--- src/rtl/pixel_unpack_pkg.sv ---
// -----------------------------------------------------------------------------
// pixel_unpack_pkg
//   Shared definitions for the pixel unpacker slice:
//     - default geometry and word/pixel widths
//     - lanes_of()  : pixels per FIFO word
//     - cnt_width() : clog2-based counter width, never less than 1 bit
//     - pix_flags_t : position flags bundle produced by pixel_pos_counter
// -----------------------------------------------------------------------------
package pixel_unpack_pkg;

    localparam int unsigned DEF_WORD_WIDTH  = 256;
    localparam int unsigned DEF_PIXEL_WIDTH = 16;
    localparam int unsigned DEF_N_COL       = 2048;
    localparam int unsigned DEF_N_ROW       = 2048;
    localparam int unsigned STARVE_W        = 16;

    // Number of pixel lanes carried by one FIFO word.
    function automatic int unsigned lanes_of(input int unsigned word_w,
                                             input int unsigned pix_w);
        return word_w / pix_w;
    endfunction

    // Width of a counter spanning 0..n-1; a one-value counter still gets a bit
    // so that no zero-width vector is ever declared.
    function automatic int unsigned cnt_width(input int unsigned n);
        return (n <= 2) ? 1 : $clog2(n);
    endfunction

    typedef struct packed {
        logic sof;
        logic eof;
        logic sol;
        logic eol;
    } pix_flags_t;

endpackage

--- src/rtl/pixel_pos_counter.sv ---
// -----------------------------------------------------------------------------
// pixel_pos_counter
//   Column/row tracker for the unpacked pixel stream. Advances once per
//   accepted pixel, wraps at the end of each line and frame, and decodes the
//   start/end of line/frame flags from the current position.
//
// Ports
//   CLK     in   clock
//   RESET   in   synchronous active-high reset (position -> 0,0)
//   clear   in   frame restart (position -> 0,0), lower priority than RESET
//   enable  in   pixel transfer strobe, advances the position
//   flags   out  sof/eof/sol/eol decoded from the current position
// -----------------------------------------------------------------------------
module pixel_pos_counter
    import pixel_unpack_pkg::*;
#(
    parameter int unsigned N_COL = DEF_N_COL,
    parameter int unsigned N_ROW = DEF_N_ROW
) (
    input  logic       CLK,
    input  logic       RESET,
    input  logic       clear,
    input  logic       enable,
    output pix_flags_t flags
);

    localparam int unsigned COL_W = cnt_width(N_COL);
    localparam int unsigned ROW_W = cnt_width(N_ROW);
    localparam logic [COL_W-1:0] COL_LAST = COL_W'(N_COL - 1);
    localparam logic [ROW_W-1:0] ROW_LAST = ROW_W'(N_ROW - 1);

    logic [COL_W-1:0] col;
    logic [ROW_W-1:0] row;
    logic             col_wrap;
    logic             row_wrap;

    assign col_wrap = (col == COL_LAST);
    assign row_wrap = (row == ROW_LAST);

    always_ff @(posedge CLK) begin
        if (RESET || clear) begin
            col <= '0;
            row <= '0;
        end else if (enable) begin
            if (col_wrap) begin
                col <= '0;
                row <= row_wrap ? '0 : row + 1'b1;
            end else begin
                col <= col + 1'b1;
            end
        end
    end

    always_comb begin
        flags     = '0;
        flags.sol = (col == '0);
        flags.eol = col_wrap;
        flags.sof = (col == '0) && (row == '0);
        flags.eof = col_wrap && row_wrap;
    end

endmodule

--- src/rtl/pixel_unpack.sv ---
// -----------------------------------------------------------------------------
// pixel_unpack
//   Splits wide words from a first-word-fall-through FIFO into a stream of
//   pixels, lane 0 (LSB slice) first, with valid/ready handshaking and
//   start/end of line/frame flags. Lines are not word aligned, so one word
//   may straddle an end-of-line or end-of-frame boundary.
//
//   The next word is popped in the same cycle the last lane is accepted, so
//   consecutive words stream with no bubble while pix_ready stays high.
//
// Ports
//   CLK          in   sole clock
//   RESET        in   synchronous active-high reset
//   fifo_empty   in   upstream FIFO empty (fifo_dout valid when low)
//   fifo_dout    in   upstream head word, WORD_WIDTH bits
//   fifo_rden    out  pop head word (combinational)
//   frame_start  in   one-cycle pulse: restart frame, drop the held word
//   pix_ready    in   downstream accepts the current pixel
//   pix_valid    out  pixel valid
//   pix_data     out  pixel value, PIXEL_WIDTH bits
//   pix_sof/eof/sol/eol out  position flags, forced low when pix_valid is low
//   starve_cnt   out  16-bit starvation counter
//
// Build option
//   PIXEL_UNPACK_STARVE_CNT_EN: when defined, starve_cnt counts (saturating)
//   cycles with no pixel held, an empty FIFO and a frame in progress; when
//   undefined starve_cnt is constant zero and no counter exists.
//
//   DELAY is kept on the parameter list for drop-in compatibility with
//   behavioural models; this implementation models no intra-cycle delay.
// -----------------------------------------------------------------------------
module pixel_unpack
    import pixel_unpack_pkg::*;
#(
    parameter int unsigned DELAY       = 1,
    parameter int unsigned WORD_WIDTH  = DEF_WORD_WIDTH,
    parameter int unsigned PIXEL_WIDTH = DEF_PIXEL_WIDTH,
    parameter int unsigned N_COL       = DEF_N_COL,
    parameter int unsigned N_ROW       = DEF_N_ROW
) (
    input  logic                   CLK,
    input  logic                   RESET,
    input  logic                   fifo_empty,
    input  logic [WORD_WIDTH-1:0]  fifo_dout,
    output logic                   fifo_rden,
    input  logic                   frame_start,
    input  logic                   pix_ready,
    output logic                   pix_valid,
    output logic [PIXEL_WIDTH-1:0] pix_data,
    output logic                   pix_sof,
    output logic                   pix_eof,
    output logic                   pix_sol,
    output logic                   pix_eol,
    output logic [STARVE_W-1:0]    starve_cnt
);

    localparam int unsigned LANES  = lanes_of(WORD_WIDTH, PIXEL_WIDTH);
    localparam int unsigned LANE_W = cnt_width(LANES);
    localparam logic [LANE_W-1:0] LANE_LAST = LANE_W'(LANES - 1);

    // Reject geometries the datapath cannot represent.
    if (LANES < 2 || (WORD_WIDTH % PIXEL_WIDTH) != 0 || N_COL < 1 || N_ROW < 1
        || DELAY > 1000) begin : g_bad_params
        $error("pixel_unpack: invalid parameter combination");
    end

    logic [WORD_WIDTH-1:0]             word_q;
    logic [LANES-1:0][PIXEL_WIDTH-1:0] word_lanes;
    logic                              have_word;
    logic [LANE_W-1:0]                 lane;
    logic                              last_lane;
    logic                              xfer;
    pix_flags_t                        pos_flags;

    assign last_lane = (lane == LANE_LAST);
    assign xfer      = have_word && pix_ready;

    // Pop when idle, or when the last lane leaves this cycle so the next word
    // is in place for the following cycle.
    assign fifo_rden = !RESET && !fifo_empty && !frame_start &&
                       (!have_word || (last_lane && pix_ready));

    always_ff @(posedge CLK) begin
        if (RESET) begin
            word_q    <= '0;
            have_word <= 1'b0;
            lane      <= '0;
        end else if (frame_start) begin
            have_word <= 1'b0;
            lane      <= '0;
        end else if (fifo_rden) begin
            word_q    <= fifo_dout;
            have_word <= 1'b1;
            lane      <= '0;
        end else if (xfer) begin
            if (last_lane) begin
                have_word <= 1'b0;
            end else begin
                lane <= lane + 1'b1;
            end
        end
    end

    assign word_lanes = word_q;
    assign pix_data   = word_lanes[lane];
    assign pix_valid  = have_word;

    pixel_pos_counter #(
        .N_COL (N_COL),
        .N_ROW (N_ROW)
    ) u_pos (
        .CLK    (CLK),
        .RESET  (RESET),
        .clear  (frame_start),
        .enable (xfer),
        .flags  (pos_flags)
    );

    // Flags only mean something alongside a valid pixel; hold them low
    // otherwise so an idle or freshly reset block drives all zeros.
    assign pix_sof = have_word && pos_flags.sof;
    assign pix_eof = have_word && pos_flags.eof;
    assign pix_sol = have_word && pos_flags.sol;
    assign pix_eol = have_word && pos_flags.eol;

`ifdef PIXEL_UNPACK_STARVE_CNT_EN
    logic [STARVE_W-1:0] starve_q;
    logic                starving;

    // Position 0,0 (sof) means no frame is in progress yet, so waiting there
    // is not starvation.
    assign starving = !have_word && fifo_empty && !pos_flags.sof;

    always_ff @(posedge CLK) begin
        if (RESET || frame_start) begin
            starve_q <= '0;
        end else if (starving && (starve_q != '1)) begin
            starve_q <= starve_q + 1'b1;
        end
    end

    assign starve_cnt = starve_q;
`else
    assign starve_cnt = '0;
`endif

endmodule

--- config.mk ---
export PLATFORM = asap7
export DESIGN_NAME = pixel_unpack
export DESIGN_NICKNAME = d
export VERILOG_FILES = /design/src/rtl/pixel_unpack_pkg.sv /design/src/rtl/pixel_pos_counter.sv /design/src/rtl/pixel_unpack.sv
export SDC_FILE = /design/constraint.sdc
export NUM_CORES = 1
export LEC_CHECK = 0
export BUFFER_PORTS_ARGS = -buffer_cell BUFx2_ASAP7_75t_R
export CAP_MARGIN = 20
export CORE_ASPECT_RATIO = 2
export CORE_MARGIN = 1.2
export CORE_UTILIZATION = 61
export CORNER = BC
export DETAILED_ROUTE_END_ITERATION = 10
export PLACE_DENSITY = 0.88
export SETUP_SLACK_MARGIN = 5.0
export SLEW_MARGIN = 20
export SYNTH_ARGS = -nofsm -noshare
export SYNTH_HDL_FRONTEND = slang
export SYNTH_SLANG_ARGS = --single-unit
--- constraint.sdc ---
# times in ps, capacitances in fF
create_clock -name CLK -period 490 [get_ports CLK]
set_clock_uncertainty 10 [all_clocks]
set_input_delay 122.5 -clock CLK [delete_from_list [all_inputs] [get_ports CLK]]
set_output_delay 122.5 -clock CLK [all_outputs]
set_load 0.5 [all_outputs]
==> results.md, run 1 <==
* Status: completed
* Syn avg cell area at 0.133 um2
* Detailed placement HPWL at 4.00 mm
* CTS Sinks at approximately 280
* Reg2Reg Setup Slack at 67 ps
* Setup TNS Final at 0 ps
* Post-Syn Instances at 1490
* Seq cells post-synth at between 200 and 300
* FF-to-FF path depth at 7
* RSZ-0062 raised after global routing: false
* Vias in the first global route at ~14k
* Chip height at 27.8 um
* Global-route wire length before repair at 7.74 mm
* Core footprint at 317 um2
* Final WL at 5.35 mm
* GRT Resource Usage Total at 0.148
* Pwr Density at 8410 nW/um2
* Area Growth Syn to Fin at 10.7%
* Peak supply drop at 0.00372 V
* Worst hold path type: reg -> reg
* Placed inst area at roughly 210 um2
* Req. time, crit path at roughly 360 ps
* Cts hold-fix bufs at 0
* Least-Margin Pin Slew at 294 ps
* Min cycle time layout at about 480 ps
* Drt wl/cell at between 2 and 3 um
* Total iterations of the first detailed-routing run at 4
* Pre-CTS setup slack at 117 ps
* Share of cells above drive strength 1 at 0.515
* Port Buffer Count at 282
* Max Transition Viols Final at 0
* Async set-reset flop share out of synthesis at 0
* Final Wtd Congestion at 0.640
* CP Launch Type: register
* Die area at approximately 420 um2
* Synth cell types at 29
* # fillers at 1619
* Initial Utilization at 0.622
* Post-CTS setup buffer count at 0
* Leakage power at around 140 nW
* TritonCTS buffer count at 14
* DR vias at 14.8k
* Max cap viols at 0
* Post-synth top flop: DFFHQNx1
* Worst setup startpoint: lane[1]
* Remaining global-route overflow at 0
* Clock root buffer: BUFx8
* Drt drc at 0
* Mapped Area at about 200 um2
* Row cnt at 93
* Post-DR vias/cell at 7.94
* Post-route cell area at 219 um2
* Remaining antenna violation count at 0
* CTS tree: built
* Final non-filler cell total at ~1.9k
* Slew Limit Headroom at 0.0819
* Worst-path clk slew at 18 ps
* Ports at between 200 and 300
* Worst setup EP type: output pin
* DR iter-0 viols at 493
* Nets at 1935
* Cells after DPL at 1844
* CTS resizes at 0
* Antenna diodes at 0
* Clock Tree Buf Depth at 3
* Count of final setup violators at 0
* Clock latency on the worst-skew pair at between 60 and 70 ps
* Period utilisation layout at 0.972
* Reg2reg end: word_lanes[4]
* YS warnings at 1
* Post-route setup slack at between 10 and 15 ps
* H-Tree Depth at 1
* Worst Setup EP: pix_data[3]
* Register area share after synthesis at 0.418
* Die width at 15.1 um
* Crit path DAT at roughly 340 ps
* Largest net degree at the start of global routing at 148
* Reg2Reg Launch Point: lane[0]
* Highest clock rate at between 2000 and 2500 MHz
* Hold Vio Cnt, Final at 0
* Critical path peak fanout at 58
* Setup CP Type: reg -> out
* Tightest hold margin at 36.2 ps
==> registers in the layout, summed over array words and instances, names as in the netlist <==
signal	flops
pix_valid	1
word_lanes	256
u_pos.col	11
lane	4
u_pos.row	11
==> critical path, cell delays in order (launching register included) <==
cell,delay [ps]
DFFHQNx3,82
BUFx6f,32
NAND2x1,31
OA211x2,28
OA33x2,21
AND3x1,20
BUFx2,14
==> cell type report <==
class | instances | area (um2) | share of cell area
sequential | 283 | 82.6 | 0.378
tie | 16 | 0.700 | 0.00320
timing repair buffer | 300 | 22.6 | 0.103
tap | 186 | 5.42 | 0.0248
inverter | 119 | 5.26 | 0.0241
clock buffer | 22 | 5.86 | 0.0268
multi-input combinational | 940 | 96.1 | 0.440
==> metal layers <==
metal  track usage  vias to the layer above  wire, um
M5          0.0631                        0       385
M3           0.324                     1231      2730
M4          0.0402                      213       625
M2           0.290                     7850      1610
M7               0                        -         0
M6               0                        0         0
M1               -                     5527         -
==> how the worst min path moves through the flow <==
| stage | startpoint | endpoint | slack [ps] | cells past startpoint |
|---|---|---|---|---|
| finish | word_lanes[167] | word_lanes[167] | 36 | 2 |
| global route | word_lanes[151] | word_lanes[151] | 37 | 2 |
| CTS | word_lanes[38] | word_lanes[38] | 36 | 2 |
| detailed placement | word_lanes[38] | word_lanes[38] | 36 | 2 |
| global placement | word_lanes[42] | word_lanes[42] | 36 | 2 |
| floorplan | word_lanes[204] | word_lanes[204] | 35 | 2 |
==> per-stage QoR <==
step,power [W],util
global route,0.00186,0.689
detailed placement,0.00123,0.670
finish,0.00184,0.689
floorplan,0.00116,-
global placement,0.00123,0.670
CTS,0.00183,0.689
==> Yosys cell counts, types with 2 or more instances <==
library cell / instances / area (um2)
OR2x2: 8 / 0.700
BUFx3: 18 / 1.57
NAND2x1: 272 / 23.8
INVx1: 118 / 5.16
BUFx4f: 6 / 0.700
AO222x2: 10 / 1.75
XOR2x2: 5 / 0.802
AOI21x1: 20 / 2.33
NOR2x1: 2 / 0.175
DFFHQNx1: 283 / 82.5
AND4x1: 2 / 0.204
OR5x1: 3 / 0.350
AND2x2: 32 / 2.80
OR4x1: 26 / 2.65
AND5x1: 4 / 0.467
BUFx6f: 27 / 3.94
OA21x2: 218 / 22.2
BUFx2: 94 / 6.85
AO21x1: 21 / 1.84
BUFx12f: 2 / 0.525
OR3x1: 20 / 1.75
OA33x2: 6 / 0.875
OA211x2: 257 / 30.0
OAI21x1: 7 / 0.816
AND3x1: 25 / 2.19
==> logic make-up (layout without fill, tap and decap cells) <==
kind of cell	Yosys count	after routing	share of synthesized area
AND/OR/NAND/NOR	394	394	0.178
AO/OA/AOI/OAI	540	540	0.304
other	1	16	0.000222
XOR/XNOR	6	6	0.00487
flip-flops	283	283	0.418
buffers and inverters	266	441	0.0953
==> layout by cell type (no fill, tap or decap) <==
cell type	count
BUFx2	282
DFFHQNx1	281
NAND2x1	272
OA211x2	257
OA21x2	218
INVx1	116
AND2x2	32
OR4x1	26
AND3x1	25
AO21x1	21
AOI21x1	20
OR3x1	19
TIELOx1	16
BUFx16f	12
AO222x2	10
BUFx3	10
OR2x2	8
BUFx6f	8
OAI21x1	7
OA33x2	6
XOR2x2	5
AND5x1	4
OR5x1	3
BUFx8	3
BUFx12	3
BUFx4f	3
INVx2	2
NOR2x1	2
AND4x1	2
OR3x4	1
INVx3	1
XNOR2x2	1
AOI211x1	1
BUFx24	1
DFFHQNx2	1
DFFHQNx3	1
==> power breakdown <==
group / total [W] / leakage, nW / switching, W / internal (W)
clock network: 0.000632 / 5.77 / 0.000298 / 0.000334
registers: 0.000951 / 46.4 / 0.0000274 / 0.000923
logic: 0.000254 / 89.8 / 0.000106 / 0.000148
Power figures use the tool's default switching activity.
==> run 2, diff against run 1 <==
--- a/config.mk
+++ b/config.mk
@@ -5,16 +5,19 @@
 export SDC_FILE = /design/constraint.sdc
 export NUM_CORES = 1
 export LEC_CHECK = 0
+export ABC_AREA = 1
 export BUFFER_PORTS_ARGS = -buffer_cell BUFx2_ASAP7_75t_R
 export CAP_MARGIN = 20
 export CORE_ASPECT_RATIO = 2
 export CORE_MARGIN = 1.2
-export CORE_UTILIZATION = 61
+export CORE_UTILIZATION = 62
 export CORNER = BC
 export DETAILED_ROUTE_END_ITERATION = 10
-export PLACE_DENSITY = 0.88
+export PLACE_DENSITY = 0.86
 export SETUP_SLACK_MARGIN = 5.0
 export SLEW_MARGIN = 20
 export SYNTH_ARGS = -nofsm -noshare
 export SYNTH_HDL_FRONTEND = slang
+export SYNTH_HIERARCHICAL = 1
+export SYNTH_MINIMUM_KEEP_SIZE = 0
 export SYNTH_SLANG_ARGS = --single-unit
==> run 2 against run 1 <==
  * Die area grew 32%
  * Largest cell class unchanged
  * Core utilization shrank 0.77 points
  * Sequential share of layout area shrank 9.9 points
  * Combinational power grew 16%
  * Fmax shrank 1.4%
  * Total power grew 0.99%
  * Highest routed layer unchanged
  * Via count grew 27%
  * Largest power group unchanged
  * Synthesized cell count grew 43%
==> results.md, run 2 <==
* Status: completed
* Min cycle time layout at 483 ps
* Placed inst area at 289 um2
* Max incr delay on CP at 62 ps
* Total iterations of the first detailed-routing run at 4
* Reg2Reg Launch Point: lane[0]
* Drt wl/cell at around 2.5 um
* Largest family of logic cells by synthesized area: compound AO/OA/AOI/OAI gates
* Post-route cell area at 297 um2
* Remaining antenna violation count at 0
* Clock latency on the worst-skew pair at 66 ps
* GRT Resource Usage Total at 0.132
* Max reg flops at 256
* Setup TNS Final at 0 ps
* Critical-path cell list: BUFx6f -> NOR2x1 -> OAI21x1 -> AOI21x1 -> NOR2x1 -> OAI21x1 -> BUFx2
* Initial Utilization at 0.629
* Register area share after synthesis at 0.301
* Final Wtd Congestion at slightly above 0.6
* Simple-gate share of the synthesized area at 0.252
* Chip height at 32.1 um
* Worst-path clk slew at 22 ps
* Max Transition Viols Final at 0
* Detailed placement HPWL at 4.63 mm
* RSZ-0062 raised after global routing: false
* Crit path DAT at 351 ps
* Post-DR vias/cell at 7.57
* Routed M2 length at 2.15 mm
* Area Growth Syn to Fin at 8.27%
* CTS Sinks at 283
* Slew Limit Headroom at 0.108
* Port Buffer Count at roughly 280
* Reg2Reg Setup Slack at 36 ps
* Hold Startpoint: u_pos/col[6]
* Die width at approximately 17 um
* Critical path peak fanout at 66
* Slowest library cell on the worst path: DFFHQNx3
* Most frequent cells in the layout: 386 x OAI21x1, 356 x AOI21x1, 282 x BUFx2, 281 x INVx1, 281 x DFFHQNx1
* Top cells by count, synth: 386 x OAI21x1, 356 x AOI21x1, 283 x DFFHQNx1
* Antenna diodes at 0
* Mapped Area at around 270 um2
* Core footprint at roughly 440 um2
* Clock root buffer: BUFx8
* Post-route setup slack at 6.63 ps
* DR iter-0 viols at 437
* Die area at 554 um2
* Post-synth top flop: DFFHQNx1
* Worst hold path type: reg -> reg
* Hold Path Depth at 1
* Highest clock rate at 2070 MHz
* Most common cell after layout, fill and taps aside: OAI21x1
* Hold Path End: u_pos/col[6]
* Post-Syn Instances at 2127
* Largest net degree at the start of global routing at 259
* Share of cells above drive strength 1 at 0.177
* Count of final setup violators at 0
* DR vias at between 15k and 20k
* Global-route wire length before repair at 9.55 mm
* Nets at 2527
* Post-CTS setup buffer count at 0
* Post-synthesis adder-cell area fraction at 0
* Peak supply drop at about 0.0045 V
* H-Tree Depth at 1
* YS warnings at 33
* Remaining global-route overflow at 0
* Max cap viols at 0
* Syn avg cell area at 0.129 um2
* CP Launch Type: register
* Async set-reset flop share out of synthesis at 0
* Cts hold-fix bufs at 0
* Ports at 299
* M4 WL at 671 um
* Count leader, synth: OAI21x1
* Clock Tree Buf Depth at 3
* Seq cells post-synth at 283
* Worst setup EP type: output pin
* Least-Margin Pin Slew at 286 ps
* Setup CP Type: reg -> out
* Hold Vio Cnt, Final at 0
* Row cnt at roughly 110
* Leakage power at around 180 nW
* TritonCTS buffer count at 15
* Period utilisation layout at 0.986
* Xor and xnor fraction of the mapped netlist area at 0.00351
* WL M3 at about 3.2 mm
* FF-to-FF path depth at 8
* Compound-Gate Fraction of Synth Area at 0.335
* CTS tree: built
* Req. time, crit path at 358 ps
* Final WL at between 6 and 7 mm
* Synth top area share at 0.301
* CTS resizes at 0
* Pre-CTS setup slack at 70.0 ps
* Synth area leaders: DFFHQNx1 30%, OAI21x1 16%, AOI21x1 15%, NAND3x1 15%, NOR2x1 5.7%
* Vias in the first global route at 17.2k
* Synth cell types at 31
* Drt drc at 0
* Post-synth top area cell: DFFHQNx1
* Pwr Density at 6260 nW/um2
* Reg2reg end: word_lanes[225]
run 2: report_power, final:
part           switching, W  leakage [nW]  total [W]  internal (W)
logic              0.000189           125   0.000294      0.000104
registers         0.0000176          46.6   0.000922      0.000904
clock network      0.000319          5.76   0.000640      0.000321
total              0.000525           177    0.00186       0.00133
run 2: critical path: cells and delay by family, from the launching register on:
family | cells | cell delay [ps]
simple gates | 2 | 60
buf+inv | 2 | 45
compound gates | 3 | 44
flops | 1 | 62
run 2: logic make-up after synthesis:
logic type      after synthesis
compound gates              783
other cells                   1
simple gates                556
xor+xnor                      6
buf+inv                     498
flops                       283
run 2: worst max path at each step:
stage                       start  cells after the start          end  slack [ps]
final                     lane[0]                      7  pix_data[3]           7
after global routing      lane[0]                      7  pix_data[2]          17
after CTS                 lane[0]                      8  pix_data[2]          20
after detailed placement    RESET                      6    fifo_rden          70
after global placement      RESET                      6    fifo_rden          72
after floorplan             RESET                      8    fifo_rden          98
run 2: routing by layer:
layer  GRT usage  part of all wire  vias up
M1             -                 -     7234
M2         0.303              0.34    10300
M3         0.277              0.51     1193
M4        0.0310              0.11      146
M5        0.0317             0.034        0
M6             0                 0        0
M7             0                 0        -
run 2: layout make-up:
class,count,area [um2]
Multi-Input combinational cell,1345,162
Fill cell,2119,139
Sequential cell,283,82.6
Timing Repair Buffer,316,26.0
Inverter,289,12.9
Tap cell,218,6.36
Clock buffer,20,5.47
Tie cell,16,0.700
Clock inverter,4,0.598
run 2: metrics by stage:
step	hold WS (ps)	power [W]	std cells	utilization
floorplan	31.6	0.00117	2142	-
global placement	33.1	0.00124	2460	0.663
detailed placement	33.4	0.00124	2460	0.663
CTS	33.6	0.00185	2484	0.677
global route	34.1	0.00188	2491	0.681
finish	33.8	0.00186	2491	0.681
==> run 3, diff against run 2 <==
--- a/config.mk
+++ b/config.mk
@@ -5,15 +5,15 @@
 export SDC_FILE = /design/constraint.sdc
 export NUM_CORES = 1
 export LEC_CHECK = 0
-export ABC_AREA = 1
 export BUFFER_PORTS_ARGS = -buffer_cell BUFx2_ASAP7_75t_R
 export CAP_MARGIN = 20
 export CORE_ASPECT_RATIO = 2
 export CORE_MARGIN = 1.2
-export CORE_UTILIZATION = 62
+export CORE_UTILIZATION = 61
 export CORNER = BC
 export DETAILED_ROUTE_END_ITERATION = 10
-export PLACE_DENSITY = 0.86
+export HOLD_SLACK_MARGIN = 2.0
+export PLACE_DENSITY = 0.88
 export SETUP_SLACK_MARGIN = 5.0
 export SLEW_MARGIN = 20
 export SYNTH_ARGS = -nofsm -noshare
==> run 3 against run 2 <==
  * First-iteration DRC count up 20%
  * Largest cell class unchanged
  * Die area is 23% lower
  * Routed wire length down 20%
  * Combinational power shrank 12%
==> results.md, run 3 <==
* Die area at 427 um2
* Compound-Gate Fraction of Synth Area at 0.286
* Synth area leaders: DFFHQNx1 41%, OA211x2 17%, NAND2x1 13%, AND2x2 4.7%, AO21x1 4.4%
* Mapped Area at 201 um2
* Post-synthesis adder-cell area fraction at 0
* Synth top area share at 0.411
* Top Metal Used: M5
* Setup TNS Final at 0 ps
* Worst setup EP type: output pin
* Net Switching at 0.000438 W
* CP Launch Type: register
* Most frequent cells in the layout: 293 x NAND2x1, 289 x OA211x2, 286 x BUFx2, 281 x DFFHQNx1, 107 x AND2x2
* Drt wl/cell at around 2.8 um
* Count leader, synth: NAND2x1
* Post-route setup slack at 5.48 ps
* Req. time, crit path at 358 ps
* Max cap viols at 0
* DR iter-0 viols at 525
* Chip height at between 20 and 30 um
* Count of final setup violators at 0
* Clock latency on the worst-skew pair at about 65 ps
* H-Tree Depth at 1
* Slew Limit Headroom at 0.202
* Register area share after synthesis at 0.411
* Area Growth Syn to Fin at 8.99%
* Max Transition Viols Final at 0
* Routed M2 length at 1.58 mm
* Max reg flops at 256
* Final Wtd Congestion at 0.597
* DR vias at about 14k
* Post-synth top area cell: DFFHQNx1
* Nets at roughly 1.9k
* Xor and xnor fraction of the mapped netlist area at 0.00240
* Pwr Density at 8290 nW/um2
* Most common cell after layout, fill and taps aside: NAND2x1
* Seq cells post-synth at 283
* Cts hold-fix bufs at 0
* Total iterations of the first detailed-routing run at 4
* Antenna diodes at 0
* Remaining antenna violation count at 0
* Largest family of logic cells by synthesized area: compound AO/OA/AOI/OAI gates
* Flop pwr share at 0.528
* Clk pwr share at 0.329
* Detailed placement HPWL at around 3.7 mm
* GRT Resource Usage Total at 0.138
* Global-route wire length before repair at 7.44 mm
* Critical path peak fanout at a little under 100
* Remaining global-route overflow at 0
* RSZ-0062 raised after global routing: false
* Port Buffer Count at 282
* Simple-gate share of the synthesized area at 0.209
* Share of cells above drive strength 1 at 0.467
* YS warnings at 33
* Setup CP Type: reg -> out
* Drt drc at 0
* Post-CTS setup buffer count at 0
* Synth cell types at 33
* Initial Utilization at 0.621
* Hold Vio Cnt, Final at 0
* Pre-CTS setup slack at 104 ps
* Switching part of the total at 0.241
* Top cells by count, synth: 293 x NAND2x1, 289 x OA211x2, 283 x DFFHQNx1
* M4 WL at 633 um
* Least-Margin Pin Slew at approximately 260 ps
* Worst hold path type: reg -> reg
* Post-DR vias/cell at 7.83
* Combinational power share at 0.143
* Row cnt at 94
* Leakage power at 138 nW
* Post-synth top flop: DFFHQNx1
* Tightest hold margin at 29.4 ps
* Internal power at approximately 0.0014 W
* Core footprint at 323 um2
* Largest net degree at the start of global routing at 113
* CTS Sinks at 283
* Post-layout utilization of the core at 0.677
* Highest clock rate at just over 2000 MHz
* Placed inst area at 213 um2
* Die width at 15.2 um
* Worst-path clk slew at 16 ps
* CTS tree: built
* Status: completed
* Clock root buffer: BUFx8
* Post-Syn Instances at 1455
* Min cycle time layout at between 400 and 500 ps
* Async set-reset flop share out of synthesis at 0
* Syn avg cell area at 0.138 um2
* Ports at between 200 and 300
* Vias in the first global route at 13.2k
* WL M3 at 2.52 mm
* Clock Tree Buf Depth at 3
* TritonCTS buffer count at 14
* Peak supply drop at 0.00354 V
* Crit path DAT at 352 ps
* Period utilisation layout at 0.989
* Final WL at approximately 5.0 mm
* Post-route cell area at between 200 and 250 um2
* CTS resizes at 0
==> run 3: cell types whose count changed after synthesis, moves of 17 or more <==
cell,delta
INVx1,-232
BUFx3,-37
OA211x2,+289
BUFx12f,+22
OR3x1,+17
AO21x1,+81
NOR2x1,-169
AOI21x1,-321
NAND3x1,-257
NAND2x1,+239
AND2x2,+81
OAI21x1,-380
BUFx2,-34
==> run 3: worst max-delay path: stages (launching register included) <==
cell and delay, ps:
DFFHQNx2 45, BUFx3 45, AND2x2 47, AO21x1 17
AO222x2 31, AOI211x1 14, AO221x1 22, BUFx2 14
==> run 3: power by group through the flow <==
stage                     logic, W  registers, W  clock network (W)
after floorplan           0.000201      0.000982                  0
after global placement    0.000251      0.000989                  0
after detailed placement  0.000253      0.000989                  0
after CTS                 0.000255      0.000961           0.000597
after global routing      0.000269      0.000960           0.000619
final                     0.000260      0.000959           0.000597
==> run 3: path summary, 6_finish.rpt <==
check | slack, ps | cells past startpoint | endpoint | startpoint
worst min-delay path | 29 | 1 | u_pos/row[3] | u_pos/row[3]
worst max-delay path | 5 | 7 | pix_data[13] | lane[0]
worst max register to register | 86 | 7 | word_lanes[108] | lane[0]
worst min register to register | 29 | 1 | u_pos/row[3] | u_pos/row[3]
==> run 3: logic make-up (layout without fill, tap and decap cells) <==
kind of cell / Yosys count / count (layout)
buf+inv: 203 / 372
xor+xnor: 3 / 3
compound gates: 493 / 493
flops: 283 / 283
other cells: 1 / 16
simple gates: 472 / 472
==> run 3: per-layer routing <==
metal	vias up	track usage
M2	7648	0.284
M6	0	0
M5	0	0.0535
M4	171	0.0449
M3	1011	0.288
M1	5474	-
M7	-	0
==> run 3: metrics by stage <==
stage,power (W),std cells
after floorplan,0.00118,1470
after global placement,0.00124,1803
after detailed placement,0.00124,1803
after CTS,0.00181,1827
after global routing,0.00185,1827
final,0.00182,1827
==> run 3: layout make-up <==
cell class / count / area, um2
fill: 1749 / 105
multi-input combinational: 968 / 100
sequential: 283 / 82.6
timing repair buffer: 297 / 22.3
tap: 188 / 5.48
clock buffer: 21 / 5.22
inverter: 51 / 2.30
tie: 16 / 0.700
clock inverter: 3 / 0.262
